`config.mk`:
```
export PLATFORM = ihp-sg13g2
export DESIGN_NAME = yarp_wb_writer_flat
export DESIGN_NICKNAME = d
export VERILOG_FILES = /design/src/rtl/yarp_wb_writer_if.sv /design/src/rtl/yarp_wb_writer.sv /design/src/flat_wrapper.sv
export SDC_FILE = /design/constraint.sdc
export NUM_CORES = 1
export LEC_CHECK = 0
export ABC_AREA = 1
export BUFFER_PORTS_ARGS = -buffer_cell sg13g2_buf_2
export CAP_MARGIN = 25
export CORE_MARGIN = 20
export CORE_UTILIZATION = 25
export DETAILED_ROUTE_END_ITERATION = 10
export MAX_ROUTING_LAYER = Metal4
export SLEW_MARGIN = 40
export SYNTH_ARGS = -nofsm -noshare
export SYNTH_HDL_FRONTEND = slang
export SYNTH_SLANG_ARGS = --single-unit
```
`constraint.sdc`:
```
create_clock -name clk -period 1.15 [get_ports clk]
set_input_delay 0.23 -clock clk [delete_from_list [all_inputs] [get_ports clk]]
set_output_delay 0.23 -clock clk [all_outputs]
set_load 0.01 [all_outputs]
```
`src/rtl/yarp_wb_writer_if.sv`:
```
// Load-response and ALU-result handshakes into the writeback writer.
// slave: the writer (accepts results); master: LSU/execute producers.
interface yarp_wb_writer_if;
  logic        lsu_valid_i;
  logic        lsu_ready_o;
  logic [4:0]  lsu_rd_i;
  logic [31:0] lsu_data_i;
  logic [2:0]  lsu_funct3_i;
  logic [1:0]  lsu_byte_off_i;
  logic        alu_valid_i;
  logic        alu_ready_o;
  logic [4:0]  alu_rd_i;
  logic [31:0] alu_data_i;

  modport slave (
    input  lsu_valid_i,
    input  lsu_rd_i,
    input  lsu_data_i,
    input  lsu_funct3_i,
    input  lsu_byte_off_i,
    input  alu_valid_i,
    input  alu_rd_i,
    input  alu_data_i,
    output lsu_ready_o,
    output alu_ready_o
  );

  modport master (
    output lsu_valid_i,
    output lsu_rd_i,
    output lsu_data_i,
    output lsu_funct3_i,
    output lsu_byte_off_i,
    output alu_valid_i,
    output alu_rd_i,
    output alu_data_i,
    input  lsu_ready_o,
    input  alu_ready_o
  );
endinterface

```
`src/rtl/yarp_wb_writer.sv`:
```
// Writeback writer: arbitrates LSU/ALU onto the regfile write port,
// formats loads, and scoreboards destinations with loads in flight.
// Ports: clk/reset_n, ld_issue_i/ld_rd_i (scoreboard set), bus
// (LSU/ALU handshakes), rd_addr_o/wr_en_o/wr_data_o (regfile),
// rs1/rs2/rdchk lookups with *_busy_o, sticky err_o.
module yarp_wb_writer #(
  parameter int NUM_REGS = 32
) (
  input  logic        clk,
  input  logic        reset_n,
  input  logic        ld_issue_i,
  input  logic [4:0]  ld_rd_i,
  yarp_wb_writer_if.slave bus,
  output logic [4:0]  rd_addr_o,
  output logic        wr_en_o,
  output logic [31:0] wr_data_o,
  input  logic [4:0]  rs1_addr_i,
  input  logic [4:0]  rs2_addr_i,
  input  logic [4:0]  rdchk_addr_i,
  output logic        rs1_busy_o,
  output logic        rs2_busy_o,
  output logic        rdchk_busy_o,
  output logic        err_o
);

  localparam logic [2:0] F3_LB  = 3'b000;
  localparam logic [2:0] F3_LH  = 3'b001;
  localparam logic [2:0] F3_LW  = 3'b010;
  localparam logic [2:0] F3_LBU = 3'b100;
  localparam logic [2:0] F3_LHU = 3'b101;

  logic [NUM_REGS-1:0] pending_q, pending_d;
  logic [NUM_REGS-1:0] set_vec, clr_vec;
  logic                wr_en_q, wr_en_d;
  logic [4:0]          rd_q, rd_d;
  logic [31:0]         data_q, data_d;
  logic                src_lsu_q, src_lsu_d;
  logic                err_q, err_d;

  logic        lsu_fire, alu_fire;
  logic [31:0] shifted;
  logic [7:0]  byte_v;
  logic [15:0] half_v;
  logic [31:0] ld_data;
  logic        f3_bad;

  // LSU has fixed priority and is never back-pressured.
  assign bus.lsu_ready_o = 1'b1;
  assign bus.alu_ready_o = ~bus.lsu_valid_i;
  assign lsu_fire = bus.lsu_valid_i;
  assign alu_fire = bus.alu_valid_i & ~bus.lsu_valid_i;

  assign shifted = bus.lsu_data_i >> {bus.lsu_byte_off_i, 3'b000};
  assign byte_v  = shifted[7:0];
  assign half_v  = bus.lsu_byte_off_i[1] ? bus.lsu_data_i[31:16]
                                         : bus.lsu_data_i[15:0];

  always_comb begin
    f3_bad  = 1'b0;
    ld_data = bus.lsu_data_i;
    unique case (1'b1)
      (bus.lsu_funct3_i == F3_LB):
        ld_data = {{24{byte_v[7]}}, byte_v};
      (bus.lsu_funct3_i == F3_LH):
        ld_data = {{16{half_v[15]}}, half_v};
      (bus.lsu_funct3_i == F3_LW):
        ld_data = bus.lsu_data_i;
      (bus.lsu_funct3_i == F3_LBU):
        ld_data = {24'h0, byte_v};
      (bus.lsu_funct3_i == F3_LHU):
        ld_data = {16'h0, half_v};
      default: begin
        f3_bad  = 1'b1;
        ld_data = bus.lsu_data_i;
      end
    endcase
  end

  always_comb begin
    wr_en_d   = 1'b0;
    rd_d      = rd_q;
    data_d    = data_q;
    src_lsu_d = 1'b0;
    if (lsu_fire) begin
      wr_en_d   = (bus.lsu_rd_i != 5'd0);
      rd_d      = bus.lsu_rd_i;
      data_d    = ld_data;
      src_lsu_d = 1'b1;
    end else if (alu_fire) begin
      wr_en_d = (bus.alu_rd_i != 5'd0);
      rd_d    = bus.alu_rd_i;
      data_d  = bus.alu_data_i;
    end
  end

  // Clear on the edge the regfile captures the load; set wins.
  always_comb begin
    set_vec = '0;
    clr_vec = '0;
    if (ld_issue_i && (ld_rd_i != 5'd0))
      set_vec[ld_rd_i] = 1'b1;
    if (wr_en_q && src_lsu_q)
      clr_vec[rd_q] = 1'b1;
    pending_d    = (pending_q & ~clr_vec) | set_vec;
    pending_d[0] = 1'b0;
  end

  always_comb begin
    err_d = err_q;
    if (lsu_fire && (bus.lsu_rd_i != 5'd0) &&
        !pending_q[bus.lsu_rd_i])
      err_d = 1'b1;
    if (ld_issue_i && pending_q[ld_rd_i])
      err_d = 1'b1;
    if (lsu_fire && f3_bad)
      err_d = 1'b1;
  end

  always_ff @(posedge clk) begin
    if (!reset_n) begin
      pending_q <= '0;
      wr_en_q   <= 1'b0;
      rd_q      <= 5'd0;
      data_q    <= 32'd0;
      src_lsu_q <= 1'b0;
      err_q     <= 1'b0;
    end else begin
      pending_q <= pending_d;
      wr_en_q   <= wr_en_d;
      rd_q      <= rd_d;
      data_q    <= data_d;
      src_lsu_q <= src_lsu_d;
      err_q     <= err_d;
    end
  end

  assign rd_addr_o    = rd_q;
  assign wr_en_o      = wr_en_q;
  assign wr_data_o    = data_q;
  assign err_o        = err_q;
  assign rs1_busy_o   = pending_q[rs1_addr_i];
  assign rs2_busy_o   = pending_q[rs2_addr_i];
  assign rdchk_busy_o = pending_q[rdchk_addr_i];

endmodule
```
`src/flat_wrapper.sv`:
```
// flat-port wrapper written by rule: the top's interface ports become plain ports
module yarp_wb_writer_flat 
#(
  parameter int NUM_REGS = 32
)
  (clk, reset_n, ld_issue_i, ld_rd_i, rd_addr_o, wr_en_o, wr_data_o, rs1_addr_i, rs2_addr_i, rdchk_addr_i, rs1_busy_o, rs2_busy_o, rdchk_busy_o, err_o, bus_lsu_valid_i, bus_lsu_rd_i, bus_lsu_data_i, bus_lsu_funct3_i, bus_lsu_byte_off_i, bus_alu_valid_i, bus_alu_rd_i, bus_alu_data_i, bus_lsu_ready_o, bus_alu_ready_o);
  yarp_wb_writer_if bus_i ();
  input  logic clk;
  input  logic reset_n;
  input  logic ld_issue_i;
  input  logic [4:0] ld_rd_i;
  output logic [4:0] rd_addr_o;
  output logic wr_en_o;
  output logic [31:0] wr_data_o;
  input  logic [4:0] rs1_addr_i;
  input  logic [4:0] rs2_addr_i;
  input  logic [4:0] rdchk_addr_i;
  output logic rs1_busy_o;
  output logic rs2_busy_o;
  output logic rdchk_busy_o;
  output logic err_o;
  input wire logic [$bits(bus_i.lsu_valid_i)-1:0] bus_lsu_valid_i;
  input wire logic [$bits(bus_i.lsu_rd_i)-1:0] bus_lsu_rd_i;
  input wire logic [$bits(bus_i.lsu_data_i)-1:0] bus_lsu_data_i;
  input wire logic [$bits(bus_i.lsu_funct3_i)-1:0] bus_lsu_funct3_i;
  input wire logic [$bits(bus_i.lsu_byte_off_i)-1:0] bus_lsu_byte_off_i;
  input wire logic [$bits(bus_i.alu_valid_i)-1:0] bus_alu_valid_i;
  input wire logic [$bits(bus_i.alu_rd_i)-1:0] bus_alu_rd_i;
  input wire logic [$bits(bus_i.alu_data_i)-1:0] bus_alu_data_i;
  output wire logic [$bits(bus_i.lsu_ready_o)-1:0] bus_lsu_ready_o;
  output wire logic [$bits(bus_i.alu_ready_o)-1:0] bus_alu_ready_o;
  assign bus_i.lsu_valid_i = bus_lsu_valid_i;
  assign bus_i.lsu_rd_i = bus_lsu_rd_i;
  assign bus_i.lsu_data_i = bus_lsu_data_i;
  assign bus_i.lsu_funct3_i = bus_lsu_funct3_i;
  assign bus_i.lsu_byte_off_i = bus_lsu_byte_off_i;
  assign bus_i.alu_valid_i = bus_alu_valid_i;
  assign bus_i.alu_rd_i = bus_alu_rd_i;
  assign bus_i.alu_data_i = bus_alu_data_i;
  assign bus_lsu_ready_o = bus_i.lsu_ready_o;
  assign bus_alu_ready_o = bus_i.alu_ready_o;
  yarp_wb_writer #(.NUM_REGS(NUM_REGS)) u_core (.clk(clk), .reset_n(reset_n), .ld_issue_i(ld_issue_i), .ld_rd_i(ld_rd_i), .bus(bus_i), .rd_addr_o(rd_addr_o), .wr_en_o(wr_en_o), .wr_data_o(wr_data_o), .rs1_addr_i(rs1_addr_i), .rs2_addr_i(rs2_addr_i), .rdchk_addr_i(rdchk_addr_i), .rs1_busy_o(rs1_busy_o), .rs2_busy_o(rs2_busy_o), .rdchk_busy_o(rdchk_busy_o), .err_o(err_o));
endmodule
```
* Yosys cells after proc, flatten, opt, wreduce, memory -nomap -nowiden
Cells that the tools add are included.
Storage, ports and cells: flip-flop bits (word level) 72, output and inout port bits 44
Cells by class: equality and inequality tests 4, shift-type cells 1, reduce and logical (&&, ||, !) cells 16, mux-type cells 29, $lt $le $gt $ge 8, bitwise gates (word level) 5
Operators by type and width (count):
- 32-bit two-way mux | 4
- 32-bit case mux with 4 select lines | 1
- 5-bit by 6-bit < comparator with 1-bit output, second input constant | 6
- 32-bit AND | 1
- 32-bit NOT | 1
- 32-bit OR | 1
- 32-bit by 5-bit >> shifter with 8-bit output | 1
- 1-bit binary-select mux with 5-bit select | 5
- 16-bit two-way mux | 1
- 5-bit nonzero test | 3
- 1-bit two-way mux | 14
- 1-bit demux with 5-bit select | 2
- 5-bit by 1-bit >= comparator with 1-bit output, second input constant | 2
- 5-bit two-way mux | 2
- 1-bit logical AND | 8
- 3-bit equality test, second input constant | 2
- 5-bit OR reduction | 1
- 3-bit by 1-bit equality test with 1-bit output, second input constant | 1
- 3-bit by 2-bit equality test with 1-bit output, second input constant | 1
- 3-bit logical NOT | 1
- 3-bit nonzero test | 1
- 2-bit nonzero test | 1
- 1-bit AND | 1
- 1-bit logical NOT | 1
- 1-bit NOT | 1

* Longest topological paths before layout
Gate-level depths: netlist of the first run.
word-level depth 8, depth in mapped cells 15, depth with buffers taken out 14

* Least setup slack after synthesis of the first run
No wires, ideal clock.
path kind input port to output port, start point in rs2_addr_i[2], end point out rs2_busy_o, required time 0.920 ns, data arrival time 0.952 ns, buffers on the path 2, stages on the path 7, setup slack -0.032 ns, cell sequence buf_1 buf_1 a21oi_1 o21ai_1 a21o_1 a21oi_1 o21ai_1
Between the ends: cells in the longest elaborated chain, start to end 2
Ends and longest elaborated chain:
- start: declaration | line flat_wrapper.sv:16 | input logic [4:0] rs2_addr_i;
- 1-bit binary-select mux with 5-bit select | line yarp_wb_writer.sv:142 | assign rs2_busy_o = pending_q[rs2_addr_i];
- 1-bit two-way mux (not written as such) | line yarp_wb_writer.sv:142
- end: declaration | line flat_wrapper.sv:19 | output logic rs2_busy_o;
No other way between the ends. The select of a mux whose other input is x is not followed.

* Final worst setup path of the first run
start point reg u_core.pending_q[28], end point out rs1_busy_o
Between the ends: cells in the longest elaborated chain, start to end 2
Ends and longest elaborated chain:
- start: declaration | line yarp_wb_writer.sv:32 | logic [NUM_REGS-1:0] pending_q, pending_d;
- start signal: assignment | line yarp_wb_writer.sv:128 | pending_q <= pending_d;
- 1-bit binary-select mux with 5-bit select | line yarp_wb_writer.sv:141 | assign rs1_busy_o = pending_q[rs1_addr_i];
- 1-bit two-way mux (not written as such) | line yarp_wb_writer.sv:141
- end: declaration | line flat_wrapper.sv:18 | output logic rs1_busy_o;
No other way between the ends. The select of a mux whose other input is x is not followed.

==> impl_summary.md, run 1 <==
Layout
The area of all placed cells without fillers is 13,400 sq um. The net count of the finished layout is 1,223. The repair_antennas step left the layout with diodes totalling 0.

Of the cells placed in the final design, the portion with a size suffix greater than 1 is 24.2%. The post-layout instance count excluding filler cells is 1,126. The synthesis-to-layout area growth is 38.7%. The layout filler cell count is 2,577.

Power
The total internal power is 6.01 mW. The clock network is responsible for 40.1% of the overall power. The fraction of power consumed by combinational cells is 13.2%. The sequential group share of total power is 46.7%.

Dividing total power by cell area gives a power density of 566 nW/um^2. The power spent charging and discharging nets is 1.57 mW. The leakage component of the power is 1580 nW.

Across the VDD grid, the largest voltage drop is 20,200 uV. Of the total power, the share spent switching nets is 20.7%.

Route
The number of antenna-violating nets in the routed design is 0. Across all layers, the routed design uses 6,733 vias. In the final routing, the length of wire on Metal2 measures 14.5 mm.

After detailed routing, the number of remaining DRC violations is 0. The per-cell via count in the routed design is 5.98. In the detailed route, the total length drawn on Metal3 is 16.0 mm.

After the first detailed-routing iteration, the DRC count stood at 525. The average detailed-routed wire length per instance is 28.7 um. The routed design has 32.3 mm of wire. Wire segments on Metal4 add up to 1.79 mm in the final route. The count of TritonRoute iterations in the first routing pass is 4.

Min path
The path class of the tightest hold or removal check is in -> reg. The startpoint of the worst hold path is bus_alu_data_i[2]. The end point of the worst hold path is u_core.wr_data_o[2]$_SDFFE_PN0P_. The worst hold path cell count is 3.

Placed design
The wire-length estimate of the detail-placed layout is 26.5 mm. The placer's final routability congestion estimate is 0.796. In this run the tool buffered the top-level ports with 146 buffer cells. The placed cell area is 12,400 sq um. The worst slack at placement is -159 ps. Including well taps, the total number of placed cells is 1,092.

Logic synthesis
Ranked by total cell area, the synthesized netlist is headed by dfrbpq_1, a21oi_1, o21ai_1. A synthesized cell averages 12.7 sq um. The share of the Yosys chip area taken by registers is 36.0%. The most numerous cell in the Yosys netlist is a21oi_1. The synthesized netlist contains 30 unique library cells.

The number of storage elements in the synthesis netlist is 71. The commonest cells after synthesis are a21oi_1, o21ai_1, nand2_1. In the synthesized netlist the dominant register cell turns out to be dfrbpq_1. After technology mapping, the gate count stands at 761. The number of warnings printed during yosys synthesis is 1. Of the post-synthesis cell area, the dominant cell type holds 36.0%. Summing every instance area after synthesis gives 9650 sq um.

Of all cell types, the one taking the most synthesized area is dfrbpq_1.

Floorplanning
The starting density of the core is 25.6%. The area of the core region is 37,800 sq um. The count of boundary I/O pins is 148.

For this floorplan the total number of well-tap instances is 0. The die is 236 um wide. The floorplan die height is 236 um.

The standard-cell row count is 51. The die covers 55,900 sq um.

STA
The worst path in the final design needs a cycle of 1390 ps, including I/O delays and setup. Headroom to the max-slew limit came out at 90.2%. The number of pins with negative max-slew slack in the final report is 0. The final worst slack is -236 ps. The timing-limited maximum frequency is 0.721 GHz. The setup skew after layout is 6.47 ps. Of the available clock period, the critical path in the final layout requires 121%. Setup repair after global routing could not meet its margin everywhere.

The total count of hold-check failures in the final report is 0. Setup violations remaining at the end of the flow were counted as 3. The number of max-fanout violations in the final report is 1. The worst-case hold slack is 109 ps.

At the pin with the least slew margin, the transition time is 247 ps.

Critical path
The required time of the critical path is 920 ps. The critical register-to-register path endpoint is u_core.err_o$_SDFFE_PN0P_. The worst setup path is launched from a flop. The worst-case register-to-register setup slack is 70 ps. The worst setup path is captured at an output pin. The slowest stage of the critical path is the dfrbpq_2 cell. The worst reg2reg path startpoint is u_core.pending_q[28]$_SDFF_PN0_. The maximum single-stage delay on the critical path is 230 ps.

The worst register-to-register path has a depth of 13. Together, buffers and inverters on the worst path number 2. The worst setup path is of the reg -> out kind. The top cell family by delay on the critical path is compound AO/OA/AOI/OAI gates.

In this design, the critical path's most frequently occurring cell is o21ai_1. The worst endpoint data arrival time is 1160 ps. The most critical setup path has its startpoint at u_core.pending_q[28]$_SDFF_PN0_. The maximum fanout along the worst path is 3.

Walking the worst path, the cells encountered are inv_4 -> o21ai_1 -> a22oi_1 -> a21oi_1 -> o21ai_1 -> nand2_1 -> nand2_1 -> o21ai_1 -> buf_2.

CTS
For the worst-skew pair, the clock arrives at the later sink with an insertion delay of 300 ps. The clock-pin slew reported for the worst setup and hold paths after clock tree synthesis is 30 ps. The clock passes through at most 2 buffers.

The number of buffers inserted during clock tree synthesis is 17. The clock drives 71 sinks. TritonCTS built the clock tree. The CTS H-tree depth is 4. The buffer type at the clock tree root is buf_8.

Outcome
The checks that failed: fanout limit, setup timing. The flow ran to the end, but the final reports show violations.

Run
Max-cap violations in this run came to 0.

GRT
The initial antenna violation count is 0. Global routing used 10.6% of the available tracks across all layers. The number of global-route vias before repair is 6,792. The leftover overflow at the end of global routing is 0. The first global-routing pass estimated 47.5 mm of wire. The largest net degree at the start of global routing is 17.
[per-stage QoR]
| step | power [mW] | setup TNS, ps | utilization [%] |
|---|---|---|---|
| after floorplan | 4.05 | 0 | - |
| after global placement | 4.53 | -1750 | 32.9 |
| after detailed placement | 4.54 | -1650 | 32.9 |
| after CTS | 7.61 | -697 | 35.3 |
| after global routing | 7.85 | -970 | 35.5 |
| final | 7.58 | -681 | 35.5 |
[cells in the final DEF (no fill, tap or decap), types with 8 or more instances in the layout]
cell type / netlist / layout
nand3_1: 54 / 54
nand2_1: 101 / 99
buf_16: 1 / 16
o21ai_1: 116 / 116
nor2_1: 31 / 31
inv_2: 3 / 12
nand4_1: 10 / 10
buf_2: 10 / 175
a21o_1: 8 / 8
tiehi: 1 / 72
a21oi_1: 127 / 125
a21oi_2: 10 / 12
buf_8: 2 / 9
dfrbpq_1: 71 / 49
a22oi_1: 40 / 40
inv_1: 72 / 68
a221oi_1: 22 / 22
dfrbpq_2: 0 / 22
buf_1: 38 / 134
[registers in the layout, indices dropped and copies added (netlist names)]
register	cells
u_core.wr_en_o	1
u_core.src_lsu_q	1
u_core.err_o	1
u_core.rd_addr_o	5
u_core.wr_data_o	32
u_core.pending_q	31
[tightest hold or removal path, cell delays in order]
cell and delay (ps):
buf_2 60, inv_1 30, a221oi_1 60
[power by group through the flow]
stage	registers [mW]	logic [mW]	clock network, mW
5_1_grt	3.55	1.10	3.20
3_3_place_gp	3.56	0.964	0
4_1_cts	3.54	0.982	3.09
3_5_place_dp	3.57	0.976	0
2_1_floorplan	3.57	0.486	0
6_report	3.54	1.00	3.04
[kinds of logic (layout without fill, tap and decap cells)]
group	after synthesis	count (layout)	share of synthesized area (%)
AOI/OAI and AO/OA	323	323	33.2
muxes	7	7	1.32
buffers and inverters	132	426	9.91
other	1	72	0.0752
DFF	71	71	36.0
and+or+nand+nor	227	227	19.4
[per-layer routing]
metal / up-vias / share of wire (%) / GRT usage (%)
Metal1: 3396 / - / -
Metal4: 0 / 5.6 / 0.189
Metal2: 3056 / 45 / 17.3
Metal3: 281 / 50 / 13.5
Metal5: - / 0 / -
[area by class of cell]
type	count	area (sq um)	area share [%]
Tie cell	72	523	3.90
Clock buffer	17	749	5.60
Sequential cell	71	3520	26.3
Timing Repair Buffer	324	2850	21.3
Multi-Input combinational cell	557	5230	39.1
Clock inverter	9	49.0	0.366
Inverter	76	463	3.46
[repair_timing]
action / in CTS / in global routing
pin swaps: 0 / 7
setup buffers: 3 / 5
hold buffers: 0 / 0
endpoints found under the setup margin: 3 / 4
gates resized for setup: 37 / 12
[how the worst max path moves through the flow]
stage	endpoint	slack, ps	cells after the start
after CTS	rs2_busy_o	-240	8
after floorplan	rs2_busy_o	10	8
after global placement	u_core.err_o$_SDFFE_PN0P_	-140	14
after detailed placement	u_core.err_o$_SDFFE_PN0P_	-160	14
final	rs1_busy_o	-240	9
after global routing	rs2_busy_o	-330	8
No activity file was read; power rests on OpenSTA's default activity.
==> run 2, diff against run 1 <==
--- a/config.mk
+++ b/config.mk
@@ -9,9 +9,11 @@
 export BUFFER_PORTS_ARGS = -buffer_cell sg13g2_buf_2
 export CAP_MARGIN = 25
 export CORE_MARGIN = 20
-export CORE_UTILIZATION = 25
+export CORE_UTILIZATION = 45
 export DETAILED_ROUTE_END_ITERATION = 10
 export MAX_ROUTING_LAYER = Metal4
+export PLACE_DENSITY = 0.72
+export RECOVER_POWER = 100
 export SLEW_MARGIN = 40
 export SYNTH_ARGS = -nofsm -noshare
 export SYNTH_HDL_FRONTEND = slang
==> run 2 against run 1 <==
The flow still finishes with violations (fanout limit, setup timing). Non-clock buffer count rose by 3. Utilization rose by 28 points. Sequential share of layout area rose by 0.24 points. Count of clock-buffer cells in the layout did not move. Total power fell by 0.58%. Via count rose by 0.28%. Critical path depth fell by 1. First-iteration DRC count rose by 3.2%. Final area fell by 0.65%. Global-route usage rose by 5.9 points. Critical path type unchanged. Hold slack improved by 26 ps. Register-to-register slack barely moved. Largest power group unchanged.
==> impl_summary.md, run 2 (same netlist as run 1, synthesis figures left out) <==
STA
Setup repair after global routing missed its margin: yes (unchanged). The number of pins with negative max-slew slack in the final report is 0 (unchanged). The setup skew after layout is 3.18 ps (was 6.47 ps). The number of endpoints failing setup at the final stage is 3 (unchanged). The share of the cycle needed by the critical path after routing is 122% (was 121%). The number of max-fanout violations in the final report is 1 (unchanged). The worst-case hold slack is 135 ps (was 109 ps). The shortest clock period the worst path allows after layout is 1400 ps (was 1390 ps).

The relative slew slack is 89.1% (was 90.2%). The timing-limited maximum frequency is 0.713 GHz (was 0.721 GHz). The transition time at the pin with the least slew margin is 272 ps (was 247 ps).

The final worst slack came to -253 ps (was -236 ps). The aggregate negative setup slack came to -655 ps (was -681 ps). The total count of hold-check failures in the final report is 0 (unchanged).

Layout
The layout filler cell count came to 1,220 (was 2,577). Commonest cells after routing, fill and taps aside: buf_1, buf_2, a21oi_1 (was buf_2, buf_1, a21oi_1). The number of diodes is 0 (unchanged). The area occupied by registers is 3530 sq um (was 3520 sq um). The share of cells above drive strength 1 is 20.5% (was 24.2%). The number of flip-flops under the largest register name is 32 (unchanged).

The post-layout instance count excluding filler cells came to 1,129 (was 1,126). The multi-input logic area is 5210 sq um (was 5230 sq um). The most frequent standard cell in the layout excluding fill and tap cells is buf_1 (was buf_2). The post-route core utilization is 63.5% (was 35.5%). The net count reported at finish is 1,226 (was 1,223).

The synthesis-to-layout area growth is 37.8% (was 38.7%).

Critical path
The maximum fanout along the worst path is 3 (unchanged). The maximum single-stage delay on the critical path is 220 ps (was 230 ps). The worst reg2reg path startpoint is u_core.pending_q[31]$_SDFF_PN0_ (was u_core.pending_q[28]$_SDFF_PN0_). The logic depth of the worst register-to-register path came to 13 (unchanged). The library cell contributing the largest single delay on the critical path is dfrbpq_2 (unchanged). The required time of the critical path is 920 ps (about the same). The critical register-to-register path endpoint is u_core.err_o$_SDFFE_PN0P_ (unchanged). CP cell instances: buf_2 -> a21oi_2 -> o21ai_1 -> nand3_1 -> o21ai_1 -> a22oi_1 -> a22oi_1 -> buf_2 (was inv_4 -> o21ai_1 -> a22oi_1 -> a21oi_1 -> o21ai_1 -> nand2_1 -> nand2_1 -> o21ai_1 -> buf_2). The number of buffers and inverters on the critical path came to 2 (unchanged).

The startpoint-to-endpoint class of the critical path is reg -> out (unchanged). The sort of element at the end of the critical path is an output pin (unchanged). The worst endpoint data arrival time is 1170 ps (was 1160 ps). The worst-case register-to-register setup slack is 70 ps (about the same). The top cell family by delay on the critical path is compound AO/OA/AOI/OAI gates (unchanged). The startpoint kind of the worst setup timing path is a flop (unchanged).

GRT
The largest net degree at the start of global routing is 17 (unchanged). The initial antenna violation count came to 0 (unchanged). The Metal4 layer usage reported by global route is 0.863% (was 0.189%). The peak-usage layer in the global routing report is Metal2 (unchanged).

The first-pass GRT wire length is 46.0 mm (was 47.5 mm). The Metal3 usage in global routing is 19.1% (was 13.5%). The global-route usage over all layers is 16.5% (was 10.6%). The routing usage on Metal2 is 28.8% (was 17.3%). The leftover overflow at the end of global routing is 0 (unchanged).

The number of global-route vias before repair is 6,826 (was 6,792).

Outcome
Violations in the final reports: fanout limit, setup timing (unchanged). Run status: complete, but fails checks (unchanged).

Floorplanning
The die boundary width is 186 um (was 236 um). The count of boundary I/O pins is 148 (unchanged). The die area was 34,800 sq um (was 55,900 sq um). The tap cell count is 0 (unchanged). The floorplan die height came to 186 um (was 236 um).

The standard-cell row count is 38 (was 51). The starting density of the core is 46.0% (was 25.6%). The area of the core region was 21,000 sq um (was 37,800 sq um).

Route
The count of TritonRoute iterations in the first routing pass came to 5 (was 4). The total routed wirelength was 30.6 mm (was 32.3 mm). The per-cell via count in the routed design came to 5.98 (about the same). The number of DRC markers after the initial detailed-route iteration is 542 (was 525). The number of remaining DRC errors was 0 (unchanged). The detailed-route via count is 6,752 (was 6,733).

The number of antenna-violating nets in the routed design came to 0 (unchanged). The average detailed-routed wire length per instance is 27.1 um (was 28.7 um).

CTS
The number of buffers inserted during clock tree synthesis was 17 (unchanged). The buffer type at the clock tree root is buf_8 (unchanged). The CTS sink count is 71 (unchanged). The clock-pin slew reported for the worst setup and hold paths after clock tree synthesis is 30 ps (about the same). The CTS H-tree depth is 4 (unchanged). The insertion delay to the later sink of the worst-skew pair came to 290 ps (was 300 ps). The clock tree from TritonCTS was done (unchanged). The clock tree buffer depth is 2 (unchanged).

Min path
The startpoint of the worst hold path is bus_alu_data_i[2] (unchanged). The end point of the worst hold path is u_core.wr_data_o[2]$_SDFFE_PN0P_ (unchanged). The worst hold path cell count is 3 (unchanged). The class of the tightest hold or removal check is in -> reg (unchanged).

Run
The count of max-cap constraint violations is 0 (unchanged).

Power
The worst IR drop on VDD is 10,600 uV (was 20,200 uV). The power density over the cells is 567 nW/um^2 (was 566 nW/um^2). The leakage component of the power is 539 nW (was 1580 nW).

Placed design
The placed instance count is 1,092 (unchanged). The worst slack at placement was -151 ps (was -159 ps). The detailed placer's ending HPWL was 24.7 mm (was 26.5 mm). The placer's final routability congestion estimate is 0.678 (was 0.796). The count of input and output buffers is 146 (unchanged).
## run 2: changes by cell type in the layout (fill, tap and decap cells not counted), moves of 4 or more
cell / previous run / this run
buf_2: 175 / 136
a21oi_2: 12 / 7
dfrbpq_1: 49 / 44
buf_4: 7 / 3
a21oi_1: 125 / 130
buf_1: 134 / 179
dfrbpq_2: 22 / 27
## run 2: per-stage QoR
step	area, sq um	power, mW
floorplan	10200	4.05
global placement	12400	4.52
detailed placement	12400	4.54
CTS	13400	7.57
global route	13300	7.78
finish	13300	7.54
## run 2: timing repair
item,CTS,global route
setup buffers,7,5
endpoints found under the setup margin,3,4
pin swaps,3,12
gates cloned,0,0
gates resized for setup,40,18
hold buffers,0,0
## run 2: worst reg2reg max path, stage delays in order (launching register included)
cell,delay (ps)
dfrbpq_2,210
buf_1,100
nand3_1,50
nand2_1,60
nor2_2,60
nor2b_1,40
nor2_1,60
nand2_1,50
nor2b_1,70
nand2_1,80
nand2_2,50
nand2_2,50
nor2_2,60
nor2b_1,30
## run 2: routing by layer
| layer | up-vias | part of all wire (%) | routed length [um] |
|---|---|---|---|
| Metal1 | 3398 | - | - |
| Metal5 | - | 0 | 0 |
| Metal4 | 0 | 5.2 | 1590 |
| Metal2 | 3118 | 50 | 15200 |
| Metal3 | 236 | 45 | 13800 |
## run 2: how the worst max path moves through the flow
stage | cells past startpoint | slack [ps] | endpoint | startpoint
floorplan | 8 | 10 | rs2_busy_o | rs2_addr_i[2]
global placement | 10 | -90 | rs2_busy_o | rs2_addr_i[2]
detailed placement | 15 | -150 | u_core.err_o$_SDFFE_PN0P_ | ld_rd_i[0]
CTS | 8 | -230 | rdchk_busy_o | u_core.pending_q[19]$_SDFF_PN0_
global route | 8 | -350 | rdchk_busy_o | u_core.pending_q[19]$_SDFF_PN0_
finish | 8 | -250 | rdchk_busy_o | u_core.pending_q[19]$_SDFF_PN0_
## run 2: area by class of cell
cell class | count | area share (%)
timing repair buffer | 327 | 20.9
clock buffer | 17 | 5.63
sequential | 71 | 26.5
tie | 72 | 3.93
multi-input combinational | 557 | 39.2
inverter | 76 | 3.49
clock inverter | 9 | 0.368
## run 2: where the power goes
part           switching, mW  internal (mW)
logic                  0.580          0.396
clock network          0.917           2.10
registers             0.0536           3.49
==> run 3, diff against run 2 <==
--- a/config.mk
+++ b/config.mk
@@ -12,7 +12,7 @@
 export CORE_UTILIZATION = 45
 export DETAILED_ROUTE_END_ITERATION = 10
 export MAX_ROUTING_LAYER = Metal4
-export PLACE_DENSITY = 0.72
+export PLACE_DENSITY_LB_ADDON = 0.12
 export RECOVER_POWER = 100
 export SLEW_MARGIN = 40
 export SYNTH_ARGS = -nofsm -noshare
==> run 3 against run 2 <==
The flow still finishes with violations (fanout limit, setup timing). Final area down 1.2%. Clock skew grew 13 ps. Non-clock buffer count is 12 lower. Flip-flop and latch count did not move. Combinational power decreased by 2.7%. First-iteration DRC count is 12% higher. Sequential share of layout area rose by 0.25 points. Maximum frequency increased by 1.6%. Setup slack improved by 23 ps. Total power fell by 0.52%. Largest cell class unchanged.
==> impl_summary.md, run 3 (same netlist as run 1, synthesis figures left out) <==
Outcome
Run status: complete, but fails checks (unchanged). Violations in the final reports: fanout limit, setup timing (unchanged).

Layout
The number of flip-flops under the largest register name is 32 (unchanged). The most frequent standard cell in the layout excluding fill and tap cells is buf_1 (unchanged). The number of diodes was 0 (unchanged). Commonest cells after routing, fill and taps aside: buf_1, buf_2, a21oi_1 (unchanged). The synthesis-to-layout area growth was 36.2% (was 37.8%). The share of cells above drive strength 1 is 20.0% (was 20.5%). The net count reported at finish is 1,214 (was 1,226).

STA
The aggregate negative setup slack is -676 ps (was -655 ps). The timing-limited maximum frequency is 0.724 GHz (was 0.713 GHz). The shortest clock period the worst path allows after layout is 1380 ps (was 1400 ps). The transition time at the pin with the least slew margin was 262 ps (was 272 ps). The relative slew slack is 89.6% (was 89.1%). The number of max-fanout violations in the final report is 1 (unchanged). The setup skew after layout is 15.7 ps (was 3.18 ps). The final worst slack came to -231 ps (was -253 ps). Setup repair after global routing missed its margin: yes (unchanged). The worst-case hold slack came to 136 ps (was 135 ps).

The share of the cycle needed by the critical path after routing is 120% (was 122%). The total count of hold-check failures in the final report is 0 (unchanged). The number of endpoints failing setup at the final stage is 3 (unchanged). The number of pins with negative max-slew slack in the final report is 0 (unchanged).

GRT
The largest net degree at the start of global routing was 17 (unchanged). The global-route usage over all layers came to 16.3% (was 16.5%). The number of global-route vias before repair is 6,824 (was 6,826). The Metal3 usage in global routing was 18.1% (was 19.1%).

The peak-usage layer in the global routing report is Metal2 (unchanged). The initial antenna violation count is 0 (unchanged). The leftover overflow at the end of global routing is 0 (unchanged). The routing usage on Metal2 is 29.2% (was 28.8%). The first-pass GRT wire length is 45.8 mm (was 46.0 mm).

The Metal4 layer usage reported by global route was 1.02% (was 0.863%).

CTS
The clock tree from TritonCTS was done (unchanged). The number of buffers inserted for hold repair after clock tree synthesis is 0 (unchanged). The clock-pin slew reported for the worst setup and hold paths after clock tree synthesis is 30 ps (about the same). The insertion delay to the later sink of the worst-skew pair was 300 ps (was 290 ps). The CTS H-tree depth is 4 (unchanged).

The buffer type at the clock tree root is buf_8 (unchanged). The CTS sink count was 71 (unchanged). The number of buffers inserted during clock tree synthesis is 17 (unchanged). The clock tree buffer depth is 2 (unchanged).

Route
The detailed-route via count is 6,969 (was 6,752). The count of TritonRoute iterations in the first routing pass was 5 (unchanged). The number of DRC markers after the initial detailed-route iteration is 605 (was 542). The total routed wirelength is 30.5 mm (was 30.6 mm). The per-cell via count in the routed design is 6.24 (was 5.98). The average detailed-routed wire length per instance is 27.3 um (was 27.1 um). The number of remaining DRC errors is 0 (unchanged). The number of antenna-violating nets in the routed design is 0 (unchanged).

Floorplanning
The standard-cell row count is 38 (unchanged). The starting density of the core is 46.0% (unchanged). The count of boundary I/O pins was 148 (unchanged).

The floorplan die height is 186 um (unchanged). The die boundary width came to 186 um (unchanged). The tap cell count is 0 (unchanged).

The area of the core region is 21,000 sq um (unchanged). The die area is 34,800 sq um (unchanged).

Critical path
The library cell contributing the largest single delay on the critical path is dfrbpq_1 (was dfrbpq_2). The number of buffers and inverters on the critical path is 2 (unchanged). The top cell family by delay on the critical path is compound AO/OA/AOI/OAI gates (unchanged).

The maximum fanout along the worst path is 4 (was 3). The worst endpoint data arrival time is 1150 ps (was 1170 ps). The sort of element at the end of the critical path was an output pin (unchanged).

The required time of the critical path is 920 ps (about the same). The maximum single-stage delay on the critical path was 230 ps (was 220 ps). The startpoint-to-endpoint class of the critical path is reg -> out (unchanged).

CP cell instances: inv_1 -> o21ai_1 -> nand2_1 -> o21ai_1 -> a22oi_1 -> a22oi_1 -> buf_2 (was buf_2 -> a21oi_2 -> o21ai_1 -> nand3_1 -> o21ai_1 -> a22oi_1 -> a22oi_1 -> buf_2). The startpoint kind of the worst setup timing path is a flop (unchanged).

Power
The leakage component of the power is 557 nW (was 539 nW). The power density over the cells is 570 nW/um^2 (was 567 nW/um^2). The power after layout was 7.50 mW (was 7.54 mW).

The worst IR drop on VDD is 10,900 uV (was 10,600 uV).

Placed design
The detailed placer's ending HPWL is 24.7 mm (about the same). The worst slack at placement is -147 ps (was -151 ps). The count of input and output buffers was 146 (unchanged). The placer's final routability congestion estimate came to 0.785 (was 0.678).

Min path
The class of the tightest hold or removal check is in -> reg (unchanged).

Run
The count of max-cap constraint violations is 0 (unchanged).
==> run 3: cell type report <==
type / count / area [sq um]
clock buffer: 17 / 749
clock inverter: 9 / 49.0
fill: 1190 / 7820
inverter: 76 / 463
multi-input combinational: 557 / 5190
sequential: 71 / 3520
tie: 72 / 523
timing repair buffer: 315 / 2650
==> run 3: repair_timing <==
action                     CTS  global route
resized for setup           43             7
pin swaps                   11             5
setup endpoints to repair    4             4
setup buffers                9             1
==> run 3: worst register-to-register path: stages (launching register included) <==
cell      delay, ps
dfrbpq_2        220
buf_2           100
nand3_1          40
nand2_1          70
nor2_2           60
nor2b_1          40
nor2_1           70
nand2_1          60
nor2b_1          70
nand2_1          70
nand2_2          40
nand2_2          40
nor2_2           60
nor2b_1          30
==> run 3: metrics by stage <==
| stage | util, % | cell area, sq um | cells |
|---|---|---|---|
| floorplan | - | 10200 | 832 |
| global placement | 58.6 | 12300 | 1081 |
| CTS | 63.2 | 13300 | 1116 |
| detailed placement | 58.6 | 12300 | 1081 |
| global route | 62.7 | 13100 | 1117 |
| finish | 62.7 | 13100 | 1117 |
==> run 3: path summary, 6_finish.rpt <==
check                                  startpoint                          endpoint  slack [ps]  cells past startpoint
hold reg to reg   u_core.pending_q[18]$_SDFF_PN0_   u_core.pending_q[18]$_SDFF_PN0_         330                      2
hold / removal                  bus_alu_data_i[2]  u_core.wr_data_o[2]$_SDFFE_PN0P_         140                      3
setup / recovery  u_core.pending_q[16]$_SDFF_PN0_                      rdchk_busy_o        -230                      7
setup reg to reg  u_core.pending_q[31]$_SDFF_PN0_         u_core.err_o$_SDFFE_PN0P_          60                     13
==> run 3: power breakdown <==
part | internal [mW] | switching (mW) | total [mW]
combinational | 0.382 | 0.568 | 0.950
clock | 2.10 | 0.895 | 3.00
sequential | 3.49 | 0.0628 | 3.55
total | 5.97 | 1.53 | 7.50
==> run 3: per-layer routing <==
| layer | up-vias | share of wire [%] | wire (um) |
|---|---|---|---|
| Metal5 | - | 0 | 0 |
| Metal2 | 3184 | 47 | 14400 |
| Metal3 | 409 | 44 | 13300 |
| Metal1 | 3376 | - | - |
| Metal4 | 0 | 9.2 | 2810 |
